**src/rtl/clk_div_monitor_pkg.sv**
```systemverilog
// Shared types and default sizing for the divided-clock monitor.
package clk_div_monitor_pkg;

  localparam int unsigned DEF_SYNC_STAGES = 2;
  localparam int unsigned DEF_CNT_W       = 8;
  localparam int unsigned DEF_LOCK_CNT    = 4;

  typedef enum logic [1:0] {
    ST_IDLE    = 2'd0,
    ST_MEASURE = 2'd1,
    ST_LOCKED  = 2'd2
  } state_t;

endpackage

```
**src/rtl/clk_div_monitor_sync_ff.sv**
```systemverilog
// Multi-flop synchronizer for a single asynchronous bit, resets to 0.
module sync_ff #(
  parameter int unsigned STAGES = 2
) (
  input  logic clk,
  input  logic rst_n,
  input  logic i_d,
  output logic o_q
);

  logic [STAGES-1:0] r_sync;

  always_ff @(posedge clk or negedge rst_n) begin
    if (!rst_n) r_sync <= '0;
    else        r_sync <= {r_sync[STAGES-2:0], i_d};
  end

  assign o_q = r_sync[STAGES-1];

endmodule

```
**src/rtl/clk_div_monitor.sv**
```systemverilog
// Measures period/high phase of an asynchronous divided clock and tracks lock
// against an expected period, flagging mismatches and stuck-clock timeouts.
module clk_div_monitor
  import clk_div_monitor_pkg::*;
#(
  parameter int unsigned SYNC_STAGES = DEF_SYNC_STAGES,
  parameter int unsigned CNT_W       = DEF_CNT_W,
  parameter int unsigned LOCK_CNT    = DEF_LOCK_CNT
) (
  input  logic             clk,
  input  logic             rst_n,
  input  logic             div_clk_in,
  input  logic [CNT_W-1:0] expected_period,
  input  logic             clear,
  output logic             rise_pulse,
  output logic             fall_pulse,
  output logic [CNT_W-1:0] period,
  output logic [CNT_W-1:0] high_cnt,
  output logic             period_valid,
  output logic             locked,
  output logic             err,
  output logic [CNT_W-1:0] err_count
);

  logic             w_sync;
  logic             r_prev;
  logic             r_rise;
  logic             r_fall;
  logic [CNT_W-1:0] r_cnt;
  logic [CNT_W-1:0] r_period;
  logic [CNT_W-1:0] r_high;
  logic             r_valid;
  logic             r_locked;
  logic             r_err;
  logic [CNT_W-1:0] r_err_count;
  logic [CNT_W-1:0] r_match;
  state_t           r_state;

  logic w_active;
  logic w_exp_zero;
  logic w_match;
  logic w_period_err;
  logic w_timeout;
  logic w_err;
  logic w_lock_hit;

  sync_ff #(.STAGES(SYNC_STAGES)) u_sync (
    .clk   (clk),
    .rst_n (rst_n),
    .i_d   (div_clk_in),
    .o_q   (w_sync)
  );

  // Edge-detect history is part of the synchronizer path, so clear leaves it alone.
  always_ff @(posedge clk or negedge rst_n) begin
    if (!rst_n) r_prev <= 1'b0;
    else        r_prev <= w_sync;
  end

  assign w_active     = (r_state != ST_IDLE);
  assign w_exp_zero   = (expected_period == '0);
  assign w_match      = (r_cnt == expected_period);
  assign w_period_err = r_rise && w_active && !w_exp_zero && !w_match;
  assign w_timeout    = !r_rise && w_active && (r_cnt == '1);
  assign w_err        = w_period_err || w_timeout;
  assign w_lock_hit   = ((r_match + CNT_W'(1)) >= CNT_W'(LOCK_CNT));

  always_ff @(posedge clk or negedge rst_n) begin
    if (!rst_n) begin
      r_state     <= ST_IDLE;
      r_rise      <= 1'b0;
      r_fall      <= 1'b0;
      r_cnt       <= '0;
      r_period    <= '0;
      r_high      <= '0;
      r_valid     <= 1'b0;
      r_locked    <= 1'b0;
      r_err       <= 1'b0;
      r_err_count <= '0;
      r_match     <= '0;
    end else if (clear) begin
      r_state     <= ST_IDLE;
      r_rise      <= 1'b0;
      r_fall      <= 1'b0;
      r_cnt       <= '0;
      r_period    <= '0;
      r_high      <= '0;
      r_valid     <= 1'b0;
      r_locked    <= 1'b0;
      r_err       <= 1'b0;
      r_err_count <= '0;
      r_match     <= '0;
    end else begin
      r_rise  <= w_sync & ~r_prev;
      r_fall  <= ~w_sync & r_prev;
      r_valid <= 1'b0;
      r_err   <= w_err;

      if (w_err && (r_err_count != '1)) r_err_count <= r_err_count + CNT_W'(1);

      if (r_rise)              r_cnt <= CNT_W'(1);
      else if (r_cnt != '1)    r_cnt <= r_cnt + CNT_W'(1);

      if (r_fall && w_active) r_high <= r_cnt;

      case (r_state)
        ST_IDLE: begin
          if (r_rise) begin
            r_state <= ST_MEASURE;
            r_match <= '0;
          end
        end
        ST_MEASURE: begin
          if (r_rise) begin
            r_period <= r_cnt;
            r_valid  <= 1'b1;
            if (w_exp_zero || !w_match) begin
              r_match <= '0;
            end else if (w_lock_hit) begin
              r_match  <= r_match + CNT_W'(1);
              r_state  <= ST_LOCKED;
              r_locked <= 1'b1;
            end else begin
              r_match <= r_match + CNT_W'(1);
            end
          end else if (w_timeout) begin
            r_state <= ST_IDLE;
            r_match <= '0;
          end
        end
        ST_LOCKED: begin
          if (r_rise) begin
            r_period <= r_cnt;
            r_valid  <= 1'b1;
            if (w_exp_zero || !w_match) begin
              r_state  <= ST_MEASURE;
              r_locked <= 1'b0;
              r_match  <= '0;
            end
          end else if (w_timeout) begin
            r_state  <= ST_IDLE;
            r_locked <= 1'b0;
            r_match  <= '0;
          end
        end
        default: begin
          r_state  <= ST_IDLE;
          r_locked <= 1'b0;
          r_match  <= '0;
        end
      endcase
    end
  end

  assign rise_pulse   = r_rise;
  assign fall_pulse   = r_fall;
  assign period       = r_period;
  assign high_cnt     = r_high;
  assign period_valid = r_valid;
  assign locked       = r_locked;
  assign err          = r_err;
  assign err_count    = r_err_count;

endmodule

```
**config.mk**
```make
export PLATFORM = ihp-sg13g2
export DESIGN_NAME = clk_div_monitor
export DESIGN_NICKNAME = d
export VERILOG_FILES = /design/src/rtl/clk_div_monitor_pkg.sv /design/src/rtl/clk_div_monitor_sync_ff.sv /design/src/rtl/clk_div_monitor.sv
export SDC_FILE = /design/constraint.sdc
export NUM_CORES = 1
export LEC_CHECK = 0
export ABC_AREA = 0
export BUFFER_PORTS_ARGS = -buffer_cell sg13g2_buf_2
export CORE_MARGIN = 20
export CORE_UTILIZATION = 62
export CTS_BUF_LIST = sg13g2_buf_4
export DETAILED_ROUTE_END_ITERATION = 10
export PLACE_DENSITY_LB_ADDON = 0.25
export SETUP_SLACK_MARGIN = 0.1
export SYNTH_ARGS = -nofsm -noshare
export SYNTH_HDL_FRONTEND = slang
export SYNTH_SLANG_ARGS = --single-unit
export TNS_END_PERCENT = 20
```
**constraint.sdc**
```tcl
create_clock -name clk -period 1.9 [get_ports clk]
set_input_delay 0.19 -clock clk [delete_from_list [all_inputs] [get_ports clk]]
set_output_delay 0.19 -clock clk [all_outputs]
set_load 0.03 [all_outputs]
```
==> impl_metrics.csv, run 1 <==
group,metric,value,unit
global_routing,antenna_found_initial,0,
clocking,postCtsHoldBufs,0,
placement,gp_routability_congestion,0.506,
sta,tns,0,ns
yosys,synth_cell_type_count,32,
sta,fin_skew,0.00465,ns
placement,place_hpwl,6200,um
sta,fanout_violations,0,
sta,fin_crit_sh,75.1,%
critical_path,critPathKind,"flop to flop",
placement,postPlaceCellArea,5140,um^2
floorplan,n_tap_cell,0,
critical_path,crit_path_end_kind,"flop",
power_and_ir_drop,power,1.97,mW
floorplan,start_util,65.9,%
critical_path,start_kind,"flop",
run_status,status,"complete, no violations",
clocking,clk_path_buf_depth,2,
detailed_routing,route.detailed.drc,0,
yosys,yosysTopAreaCell,"dfrbpq_1",
yosys,avgSynthCellArea,17.9,um^2
placement,portBuffers,40,
yosys,ys_warn_count,1,
yosys,seq_area_frac_synth,51.2,%
detailed_routing,drt_first_pass_iters,4,
detailed_routing,drt_iter0_drc,126,
clocking,cts_tree,"built",
yosys,ys_seq_elements,50,
sta,hold-worst-slack,0.0434,ns
run,cap_violations,0,
finish,drive_gt1_share,16.2,%
floorplan,ios,41,
finish,diodes,0,
clocking,clk_latency,0.23,ns
clocking,ctsResizeCount,0,
min_path,hp-class,"input pin to flop",
finish,post-route-cell-area,5300,um^2
finish,nNetsFinal,336,
finish,synthToLayoutAreaGrowth,10.7,%
critical_path,cp_max_fo,8,
yosys,syn-num-nets,279,
placement,place_ws,0.490,ns
critical_path,critPathRequiredTime,2.02,ns
detailed_routing,vias_per_cell,6.19,
clocking,cts_buffers,9,
critical_path,cp.arrival,1.55,ns
placement,dp_cells,313,
sta,hold_viol_final,0,
floorplan,die_x,128,um
sta,fin_ws,0.473,ns
detailed_routing,drtAntennaViolNets,0,
global_routing,grt_max_degree,9,
clocking,postCtsSetupBuffers,0,
clocking,cts.htree.levels,3,
yosys,synth.cell_area,4790,um^2
sta,finalSetupViolations,0,
detailed_routing,wl_metal4,142,um
clocking,path_clk_slew,0.05,ns
power_and_ir_drop,powerDensity,372,nW/um^2
global_routing,grt_use_total,6.87,%
global_routing,grt_pass1_vias,1969,
finish,final_util,73.0,%
detailed_routing,metal3_length,3380,um
sta,rsz0062_at_grt,"false",
detailed_routing,num_vias,2030,
yosys,synth_top_area_share,51.2,%
detailed_routing,metal2_length,4350,um
global_routing,grt.overflow.total,0,
detailed_routing,routed_wl,7900,um
floorplan,die_h,128,um
power_and_ir_drop,peakVddDrop,2.92,mV
detailed_routing,routed.top_layer,"Metal5",
sta,drv_slew,0,
sta,min_period,1.43,ns
clocking,cts.root.buffer_cell,"buf_4",
global_routing,grt_pass1_wl,12400,um
sta,max-slew-margin-rel,79.9,%
sta,clock.fmax,701,MHz
floorplan,die_area,16300,um^2
clocking,clkSinkCount,50,
floorplan,core,7260,um^2
detailed_routing,wire_per_inst,24.1,um
yosys,synthCells,267,
floorplan,rows,22,
sta,tightest_slew,0.505,ns
power_and_ir_drop,leakagePower,152,nW
finish,stdcell_count,328,
yosys,ys_top_cells_by_area,"dfrbpq_1, mux2_1, a21oi_1",
-- registers in the layout (all words and copies together), names as in the netlist --
name / cells
err_count: 8
high_cnt: 8
period: 8
r_cnt: 8
r_match: 8
r_state: 2
u_sync.r_sync: 2
err: 1
fall_pulse: 1
locked: 1
period_valid: 1
r_prev: 1
rise_pulse: 1
-- power by group --
group	switching (mW)	total, mW	internal, mW
Clock	0.225	0.409	0.184
Combinational	0.0650	0.110	0.0449
Sequential	0.0118	1.45	1.44
-- synthesized netlist by cell type (all sizes together) --
cell type	number
or2	4
and3	5
dfrbpq	50
nand4	5
a221oi	3
inv	10
nor2b	16
nor2	18
nand2	17
nand3b	1
or3	1
buf	13
a22oi	1
or4	2
xnor2	1
nand3	8
and4	5
nor4	5
o21ai	13
and2	4
xor2	9
mux2	23
a21o	12
nor3	5
nand2b	9
a21oi	27
-- kinds of logic (layout without fill, tap and decap cells) --
kind of cell           count (synthesis)  after routing  synth area share (%)
flip-flops                            50             50                  51.2
buffers and inverters                 23             84                  4.28
XOR/XNOR                              10             10                  3.03
AO/OA/AOI/OAI                         56             56                  12.0
multiplexers                          23             23                  8.72
AND/OR/NAND/NOR                      105            105                  20.8
-- path summary, 6_finish.rpt --
| path | cells past startpoint | slack (ns) | start | to |
|---|---|---|---|---|
| worst min register to register | 0 | 0.20 | u_sync.r_sync[0] | u_sync.r_sync[1] |
| worst max register to register | 5 | 0.47 | r_cnt[0] | err_count[1] |
| worst max-delay path | 5 | 0.47 | r_cnt[0] | err_count[1] |
| min in group asynchronous | 1 | 0.17 | rst_n | err |
| worst min-delay path | 1 | 0.04 | div_clk_in | u_sync.r_sync[0] |
| max in group asynchronous | 3 | 1.18 | rst_n | r_state[0] |
-- cell usage in the layout, fill, tap and decap left out, types with 2 or more instances in the layout --
cell type	netlist	final
a21oi_1	26	26
buf_1	10	19
nor2b_1	16	16
nand3_1	8	8
dfrbpq_1	50	50
nand2_1	17	17
and4_1	4	4
nor2_1	18	18
inv_1	10	16
mux2_1	23	23
nand4_1	5	5
a21o_1	12	12
buf_2	1	40
nand2b_1	9	9
and3_1	5	5
xor2_1	9	9
o21ai_1	13	13
or2_1	4	4
buf_4	0	9
or4_1	2	2
and2_1	4	4
nor4_2	2	2
nor4_1	3	3
a221oi_1	3	3
nor3_1	5	5
-- per-layer routing --
metal   up-vias  GRT usage (%)
Metal5        -              0
Metal4        2              0
Metal3       44           10.2
Metal2      887           18.2
Metal1     1097              -
-- worst max-delay path, stage by stage, from the launching register on --
cell and delay (ns):
dfrbpq_1 0.26, and4_1 0.28, and3_1 0.19, nand3_1 0.25
a21oi_1 0.16, mux2_1 0.18
-- layout make-up --
type	count	area, um^2
sequential	50	2450
multi-input combinational	194	2130
fill	328	1970
timing repair buffer	59	501
clock buffer	9	131
inverter	10	54.4
clock inverter	6	32.7
No activity file was read; power rests on OpenSTA's default activity.
==> run 2, diff against run 1 <==
Settings changed: ABC_AREA 0 to 1, CORE_UTILIZATION 62 to 58.
Clock period 1.9 ns to 1.41 ns, I/O delays scaled along.
==> run 2 against run 1 <==
- the run now ends with negative setup slack unresolved
- power grew 38%
- area after synthesis shrank 5.0%
- flip-flop and latch count is the same
- die area grew 1.1%
- worst setup slack lost 0.48 ns
- clock skew grew 0.0028 ns
- count of clock-buffer cells in the layout is the same
- core utilization grew 2.0 points
- wire length grew 6.3%
- design area grew 3.9%
- register-to-register slack lost 0.48 ns
==> impl_metrics.csv, run 2 <==
group,metric,value,unit
run_status,status,"finished, violations left",
run_status,violations,"negative setup slack",
finish,diodes,0,
critical_path,cp_max_fo,4,
clocking,cts_buffers,9,
critical_path,start_kind,"flop",
detailed_routing,drtAntennaViolNets,0,
floorplan,core,7340,um^2
finish,post-route-cell-area,5510,um^2
sta,finalSetupViolations,1,
floorplan,rows,22,
run,cap_violations,0,
yosys,synth_top_area_share,53.9,%
global_routing,grt_max_degree,9,
yosys,synth.cells.most_frequent,"nand2_1, dfrbpq_1, inv_1",
sta,tightest_slew,0.266,ns
power_and_ir_drop,leakagePower,145,nW
yosys,yosysTopAreaCell,"dfrbpq_1",
min_path,hp-class,"input pin to asynchronous set/reset pin",
yosys,ys_warn_count,1,
sta,drv_slew,0,
sta,hold_viol_final,0,
global_routing,grt_pass1_vias,2190,
yosys,avgSynthCellArea,15.0,um^2
finish,layout_commonest_cell,"nand2_1",
floorplan,ios,41,
sta,clock.fmax,704,MHz
detailed_routing,drt_iter0_drc,142,
sta,fanout_violations,0,
yosys,ys_top_cells_by_area,"dfrbpq_1, nand2_1, nand3_1",
finish,final_util,75.0,%
sta,max-slew-margin-rel,89.4,%
clocking,clk_latency,0.24,ns
clocking,clkSinkCount,50,
detailed_routing,metal2_length,4380,um
floorplan,die_x,129,um
yosys,synth_cell_type_count,25,
detailed_routing,route.detailed.drc,0,
sta,min_period,1.42,ns
sta,fin_skew,0.00749,ns
placement,gp_routability_congestion,0.491,
sta,fin_crit_sh,101,%
clocking,cts.root.buffer_cell,"buf_4",
critical_path,rr_worst_depth,14,
placement,place_hpwl,5920,um
floorplan,die_h,129,um
critical_path,cp.arrival,1.54,ns
yosys,synthCells,304,
floorplan,start_util,61.9,%
detailed_routing,drt_first_pass_iters,4,
clocking,path_clk_slew,0.05,ns
critical_path,critPathKind,"flop to flop",
clocking,cts_tree,"built",
detailed_routing,wl_metal4,431,um
detailed_routing,routed_wl,8390,um
finish,drive_gt1_share,19.3,%
global_routing,grt_use_total,7.05,%
power_and_ir_drop,powerDensity,492,nW/um^2
placement,portBuffers,40,
floorplan,die_area,16500,um^2
global_routing,grt_pass1_wl,12800,um
yosys,ys_seq_elements,50,
clocking,clk_path_buf_depth,2,
sta,fin_ws,-0.00985,ns
power_and_ir_drop,peakVddDrop,3.89,mV
clocking,cts.htree.levels,3,
placement,postPlaceCellArea,5050,um^2
global_routing,grt.overflow.total,0,
yosys,seq_area_frac_synth,53.9,%
power_and_ir_drop,power,2.71,mW
yosys,synth_ff_type,"dfrbpq_1",
yosys,synth.cell_area,4550,um^2
yosys,yosysMostFrequentCell,"nand2_1",
critical_path,critPathRequiredTime,1.53,ns
detailed_routing,vias_per_cell,5.45,
finish,mostFrequentLayoutCells,"nand2_1, buf_1, inv_1, buf_2, dfrbpq_1",
detailed_routing,metal3_length,3580,um
detailed_routing,wire_per_inst,20.5,um
floorplan,n_tap_cell,0,
critical_path,crit_path_end_kind,"flop",
yosys,syn-num-nets,316,
detailed_routing,num_vias,2234,
global_routing,antenna_found_initial,0,
sta,rsz0062_at_grt,"true",
finish,synthToLayoutAreaGrowth,21.1,%
finish,fill_cells,331,
finish,nNetsFinal,418,
-- run 2: changes by cell type in the layout (fill, tap and decap cells not counted), moves of 11 or more --
cell     previous run  this run
nor2b_1            16         2
inv_1              16        46
buf_1              19        52
a21oi_1            26        10
nand2_1            17        56
o21ai_1            13        24
nand3_1             8        31
mux2_1             23         2
-- run 2: cell type report --
class / count / area, um^2 / share of cell area [%]
inverter: 43 / 243 / 4.41
sequential: 50 / 2460 / 44.6
timing repair buffer: 99 / 811 / 14.7
clock buffer: 9 / 131 / 2.37
clock inverter: 6 / 32.7 / 0.593
multi-input combinational: 203 / 1830 / 33.3
-- run 2: critical path, cell delays in order, from the launching register on --
cell,delay [ns]
dfrbpq_2,0.21
nand3_1,0.13
buf_1,0.10
buf_1,0.07
buf_1,0.06
buf_1,0.07
buf_1,0.06
buf_1,0.07
buf_1,0.07
buf_2,0.07
buf_2,0.07
buf_1,0.06
buf_1,0.07
a21o_1,0.11
o21ai_1,0.07
-- run 2: logic make-up (layout without fill, tap and decap cells) --
group,count (synthesis),count (layout),share of synthesized area [%]
mux,2,2,0.798
xor+xnor,10,10,3.19
compound gates,39,39,8.02
buf+inv,51,157,6.58
flops,50,50,53.9
simple gates,152,152,27.5
-- run 2: repair_timing --
item / CTS / global route
pin swaps: 2 / 8
resized for setup: 2 / 15
cloned: 0 / 0
setup buffers: 21 / 10
setup endpoints to repair: 7 / 24
hold endpoints to repair: 1 / 0
hold buffers: 1 / 0
-- run 2: per-stage QoR --
stage	hold WS, ns	setup TNS (ns)	cells	worst slack (ns)
global placement	0.187	0	363	0.113
floorplan	0.173	0	304	0.0899
global route	0.125	-1.23	410	-0.104
CTS	0.130	0	400	0.0998
detailed placement	0.188	0	363	0.0486
finish	0.136	-0.00985	410	-0.00985
-- run 2: path summary, 6_finish.rpt --
| kind | start | end | slack, ns |
|---|---|---|---|
| setup / recovery | r_cnt[2] | r_cnt[3] | -0.01 |
| hold / removal | rst_n | r_state[1] | 0.14 |
| setup reg to reg | r_cnt[2] | r_cnt[3] | -0.01 |
| hold reg to reg | u_sync.r_sync[0] | u_sync.r_sync[1] | 0.20 |
| max in group asynchronous | rst_n | r_cnt[6] | 0.82 |
| min in group clk | u_sync.r_sync[0] | u_sync.r_sync[1] | 0.20 |
-- run 2: power breakdown --
| group | switching [mW] | internal [mW] | total [mW] |
|---|---|---|---|
| Sequential | 0.0144 | 1.95 | 1.97 |
| Clock | 0.305 | 0.248 | 0.553 |
| Combinational | 0.123 | 0.0659 | 0.189 |
| Total | 0.442 | 2.27 | 2.71 |
-- run 2: layer usage --
| layer | vias up | global-route usage (%) | share of wire, % |
|---|---|---|---|
| Metal3 | 54 | 10.6 | 43 |
| Metal5 | - | 0 | 0 |
| Metal1 | 1218 | - | - |
| Metal2 | 962 | 17.9 | 52 |
| Metal4 | 0 | 0.693 | 5.1 |
==> run 3, diff against run 2 <==
Settings changed: SYNTH_HIERARCHICAL set to 1.
==> run 3 against run 2 <==
- the run now ends clean
- design area shrank 1.8%
- sequential power is essentially flat
- worst setup slack gained 0.11 ns
- power shrank 0.73%
- area after synthesis shrank 0.36%
- final cell count shrank 2.9%
- critical endpoint is now r_match[0]
- non-clock buffer count shrank 9
- first-iteration DRC count shrank 9.9%
- worst hold slack lost 0.075 ns
- sequential share of layout area grew 0.77 points
- global-route usage shrank 0.41 points
- maximum frequency grew 8.0%
==> impl_metrics.csv, run 3 <==
group,metric,value,unit
yosys,synth_ff_type,"dfrbpq_1",
placement,postPlaceCellArea,5090,um^2
floorplan,rows,22,
yosys,synth.cell_area,4530,um^2
critical_path,r2r_slack,0.1,ns
detailed_routing,routed_wl,7850,um
floorplan,ios,41,
clocking,cts.root.buffer_cell,"buf_4",
placement,dp_cells,365,
clocking,clk_latency,0.23,ns
critical_path,cp.arrival,1.43,ns
critical_path,start_kind,"flop",
sta,max-slew-margin-rel,87.6,%
global_routing,grt_use_total,6.65,%
finish,layout_commonest_cell,"inv_1",
power_and_ir_drop,leakagePower,145,nW
clocking,path_clk_slew,0.05,ns
yosys,synth.cells.most_frequent,"dfrbpq_1, nand2_1, inv_1",
placement,gp_routability_congestion,0.474,
global_routing,grt_max_degree,9,
placement,place_hpwl,5960,um
floorplan,core,7300,um^2
detailed_routing,drt_first_pass_iters,4,
yosys,syn-num-nets,311,
sta,tightest_slew,0.311,ns
yosys,synthCells,299,
yosys,synth_top_area_share,54.1,%
detailed_routing,drtAntennaViolNets,0,
yosys,ys_warn_count,4,
sta,fin_skew,0.00465,ns
global_routing,grt_pass1_vias,2080,
sta,drv_slew,0,
sta,finalSetupViolations,0,
global_routing,grt_pass1_wl,12100,um
critical_path,rr_worst_depth,10,
clocking,cts.htree.levels,3,
critical_path,critPathKind,"flop to flop",
sta,min_period,1.31,ns
finish,post-route-cell-area,5410,um^2
run_status,status,"complete, no violations",
yosys,ys_top_cells_by_area,"dfrbpq_1, nand2_1, nand3_1",
global_routing,antenna_found_initial,0,
yosys,seq_area_frac_synth,54.1,%
sta,hold_viol_final,0,
finish,fill_cells,353,
power_and_ir_drop,powerDensity,497,nW/um^2
yosys,ys_seq_elements,50,
placement,portBuffers,40,
detailed_routing,wire_per_inst,19.7,um
floorplan,n_tap_cell,0,
power_and_ir_drop,intPower,2.26,mW
global_routing,grt.overflow.total,0,
power_and_ir_drop,peakVddDrop,8.59,mV
sta,fin_crit_sh,93.2,%
run,cap_violations,0,
detailed_routing,route.detailed.drc,0,
sta,fanout_violations,0,
power_and_ir_drop,switching_share,15.9,%
clocking,clk_path_buf_depth,2,
finish,diodes,0,
yosys,yosysTopAreaCell,"dfrbpq_1",
clocking,cts_buffers,9,
finish,mostFrequentLayoutCells,"inv_1, dfrbpq_1, nand2_1, buf_1, buf_2",
yosys,avgSynthCellArea,15.2,um^2
yosys,yosysMostFrequentCell,"dfrbpq_1",
clocking,clkSinkCount,50,
power_and_ir_drop,power_frac_comb,6.7,%
finish,drive_gt1_share,17.3,%
yosys,synth_cell_type_count,22,
detailed_routing,vias_per_cell,5.37,
critical_path,cp_max_fo,8,
min_path,hp-class,"input pin to flop",
finish,stdcell_count,398,
detailed_routing,drt_iter0_drc,128,
floorplan,die_h,128,um
sta,rsz0062_at_grt,"true",
sta,tns,0,ns
floorplan,die_area,16500,um^2
critical_path,rr_startpoint,"r_cnt[1]",
detailed_routing,num_vias,2137,
power_and_ir_drop,switchingPower,0.427,mW
power_and_ir_drop,p_seq_share,72.9,%
critical_path,startpoint,"r_cnt[1]",
sta,clock.fmax,761,MHz
finish,nNetsFinal,406,
floorplan,start_util,62.0,%
power_and_ir_drop,p_clk_share,20.3,%
critical_path,r2r_end,"r_match[0]",
floorplan,die_x,128,um
critical_path,critPathRequiredTime,1.53,ns
finish,synthToLayoutAreaGrowth,19.4,%
critical_path,endpoint,"r_match[0]",
clocking,cts_tree,"built",
critical_path,crit_path_end_kind,"flop",
## run 3: cell count changes after synthesis, moves of 4 or more
cell	before	now
nand2_1	59	46
nor2_1	24	30
a21oi_1	11	16
xnor2_1	6	11
inv_1	41	45
nand2b_1	10	6
nor3_1	11	7
## run 3: cells by family after synthesis
logic type / share of synthesized area (%)
XOR/XNOR: 4.49
flip-flops: 54.1
AND/OR/NAND/NOR: 25.3
multiplexers: 0.801
AO/OA/AOI/OAI: 9.01
buffers and inverters: 6.37
## run 3: what timing repair did
item,4_1_cts,5_1_grt
pin swaps,1,11
gates resized for setup,1,7
setup buffers,3,14
gates cloned,0,0
hold endpoints to repair,1,0
hold buffers,1,0
endpoints found under the setup margin,13,20
## run 3: area by class of cell
| type | count | area (um^2) | share of cell area (%) |
|---|---|---|---|
| sequential | 50 | 2460 | 45.4 |
| multi-input combinational | 198 | 1800 | 33.3 |
| timing repair buffer | 90 | 742 | 13.7 |
| inverter | 45 | 245 | 4.53 |
| clock buffer | 9 | 131 | 2.41 |
| clock inverter | 6 | 32.7 | 0.604 |
## run 3: metrics by stage
stage	utilization, %	setup slack [ns]	total power, mW	hold WS, ns
after floorplan	-	0.161	2.08	0.173
after global placement	69.6	0.0891	2.16	0.188
after detailed placement	69.6	0.0155	2.16	0.189
after CTS	72.4	0.0830	2.70	0.0516
after global routing	74.1	-0.00673	2.78	0.0483
final	74.1	0.0959	2.69	0.0606
## run 3: worst min-delay path by stage
| stage | start | endpoint | slack (ns) | cells after the start |
|---|---|---|---|---|
| finish | clear | rise_pulse | 0.06 | 2 |
| global route | clear | rise_pulse | 0.05 | 2 |
| CTS | clear | rise_pulse | 0.05 | 2 |
| detailed placement | u_sync/r_sync[0] | u_sync/r_sync[1] | 0.19 | 0 |
| global placement | u_sync/r_sync[0] | u_sync/r_sync[1] | 0.19 | 0 |
| floorplan | div_clk_in | u_sync/r_sync[0] | 0.17 | 0 |
## run 3: power by group through the flow
| stage | clock network [mW] | registers (mW) | logic [mW] |
|---|---|---|---|
| 2_1_floorplan | 0 | 2.00 | 0.0772 |
| 3_3_place_gp | 0 | 1.99 | 0.172 |
| 3_5_place_dp | 0 | 1.99 | 0.175 |
| 4_1_cts | 0.566 | 1.96 | 0.178 |
| 5_1_grt | 0.620 | 1.96 | 0.199 |
| 6_report | 0.547 | 1.96 | 0.181 |
## run 3: routing by layer
metal / GRT usage (%) / wire length [um]
Metal2: 17.6 / 4360
Metal3: 9.93 / 3230
Metal4: 0 / 259
Metal5: 0 / 0
## run 3: worst max-delay path, stage by stage (launching register included)
cell and delay (ns):
dfrbpq_2 0.21, nand3_1 0.12, nor2_2 0.10, nand2_2 0.07
nor2_2 0.08, nand2_2 0.07, nor2_2 0.09, inv_1 0.11
a21oi_2 0.19, buf_1 0.12, a21oi_1 0.05
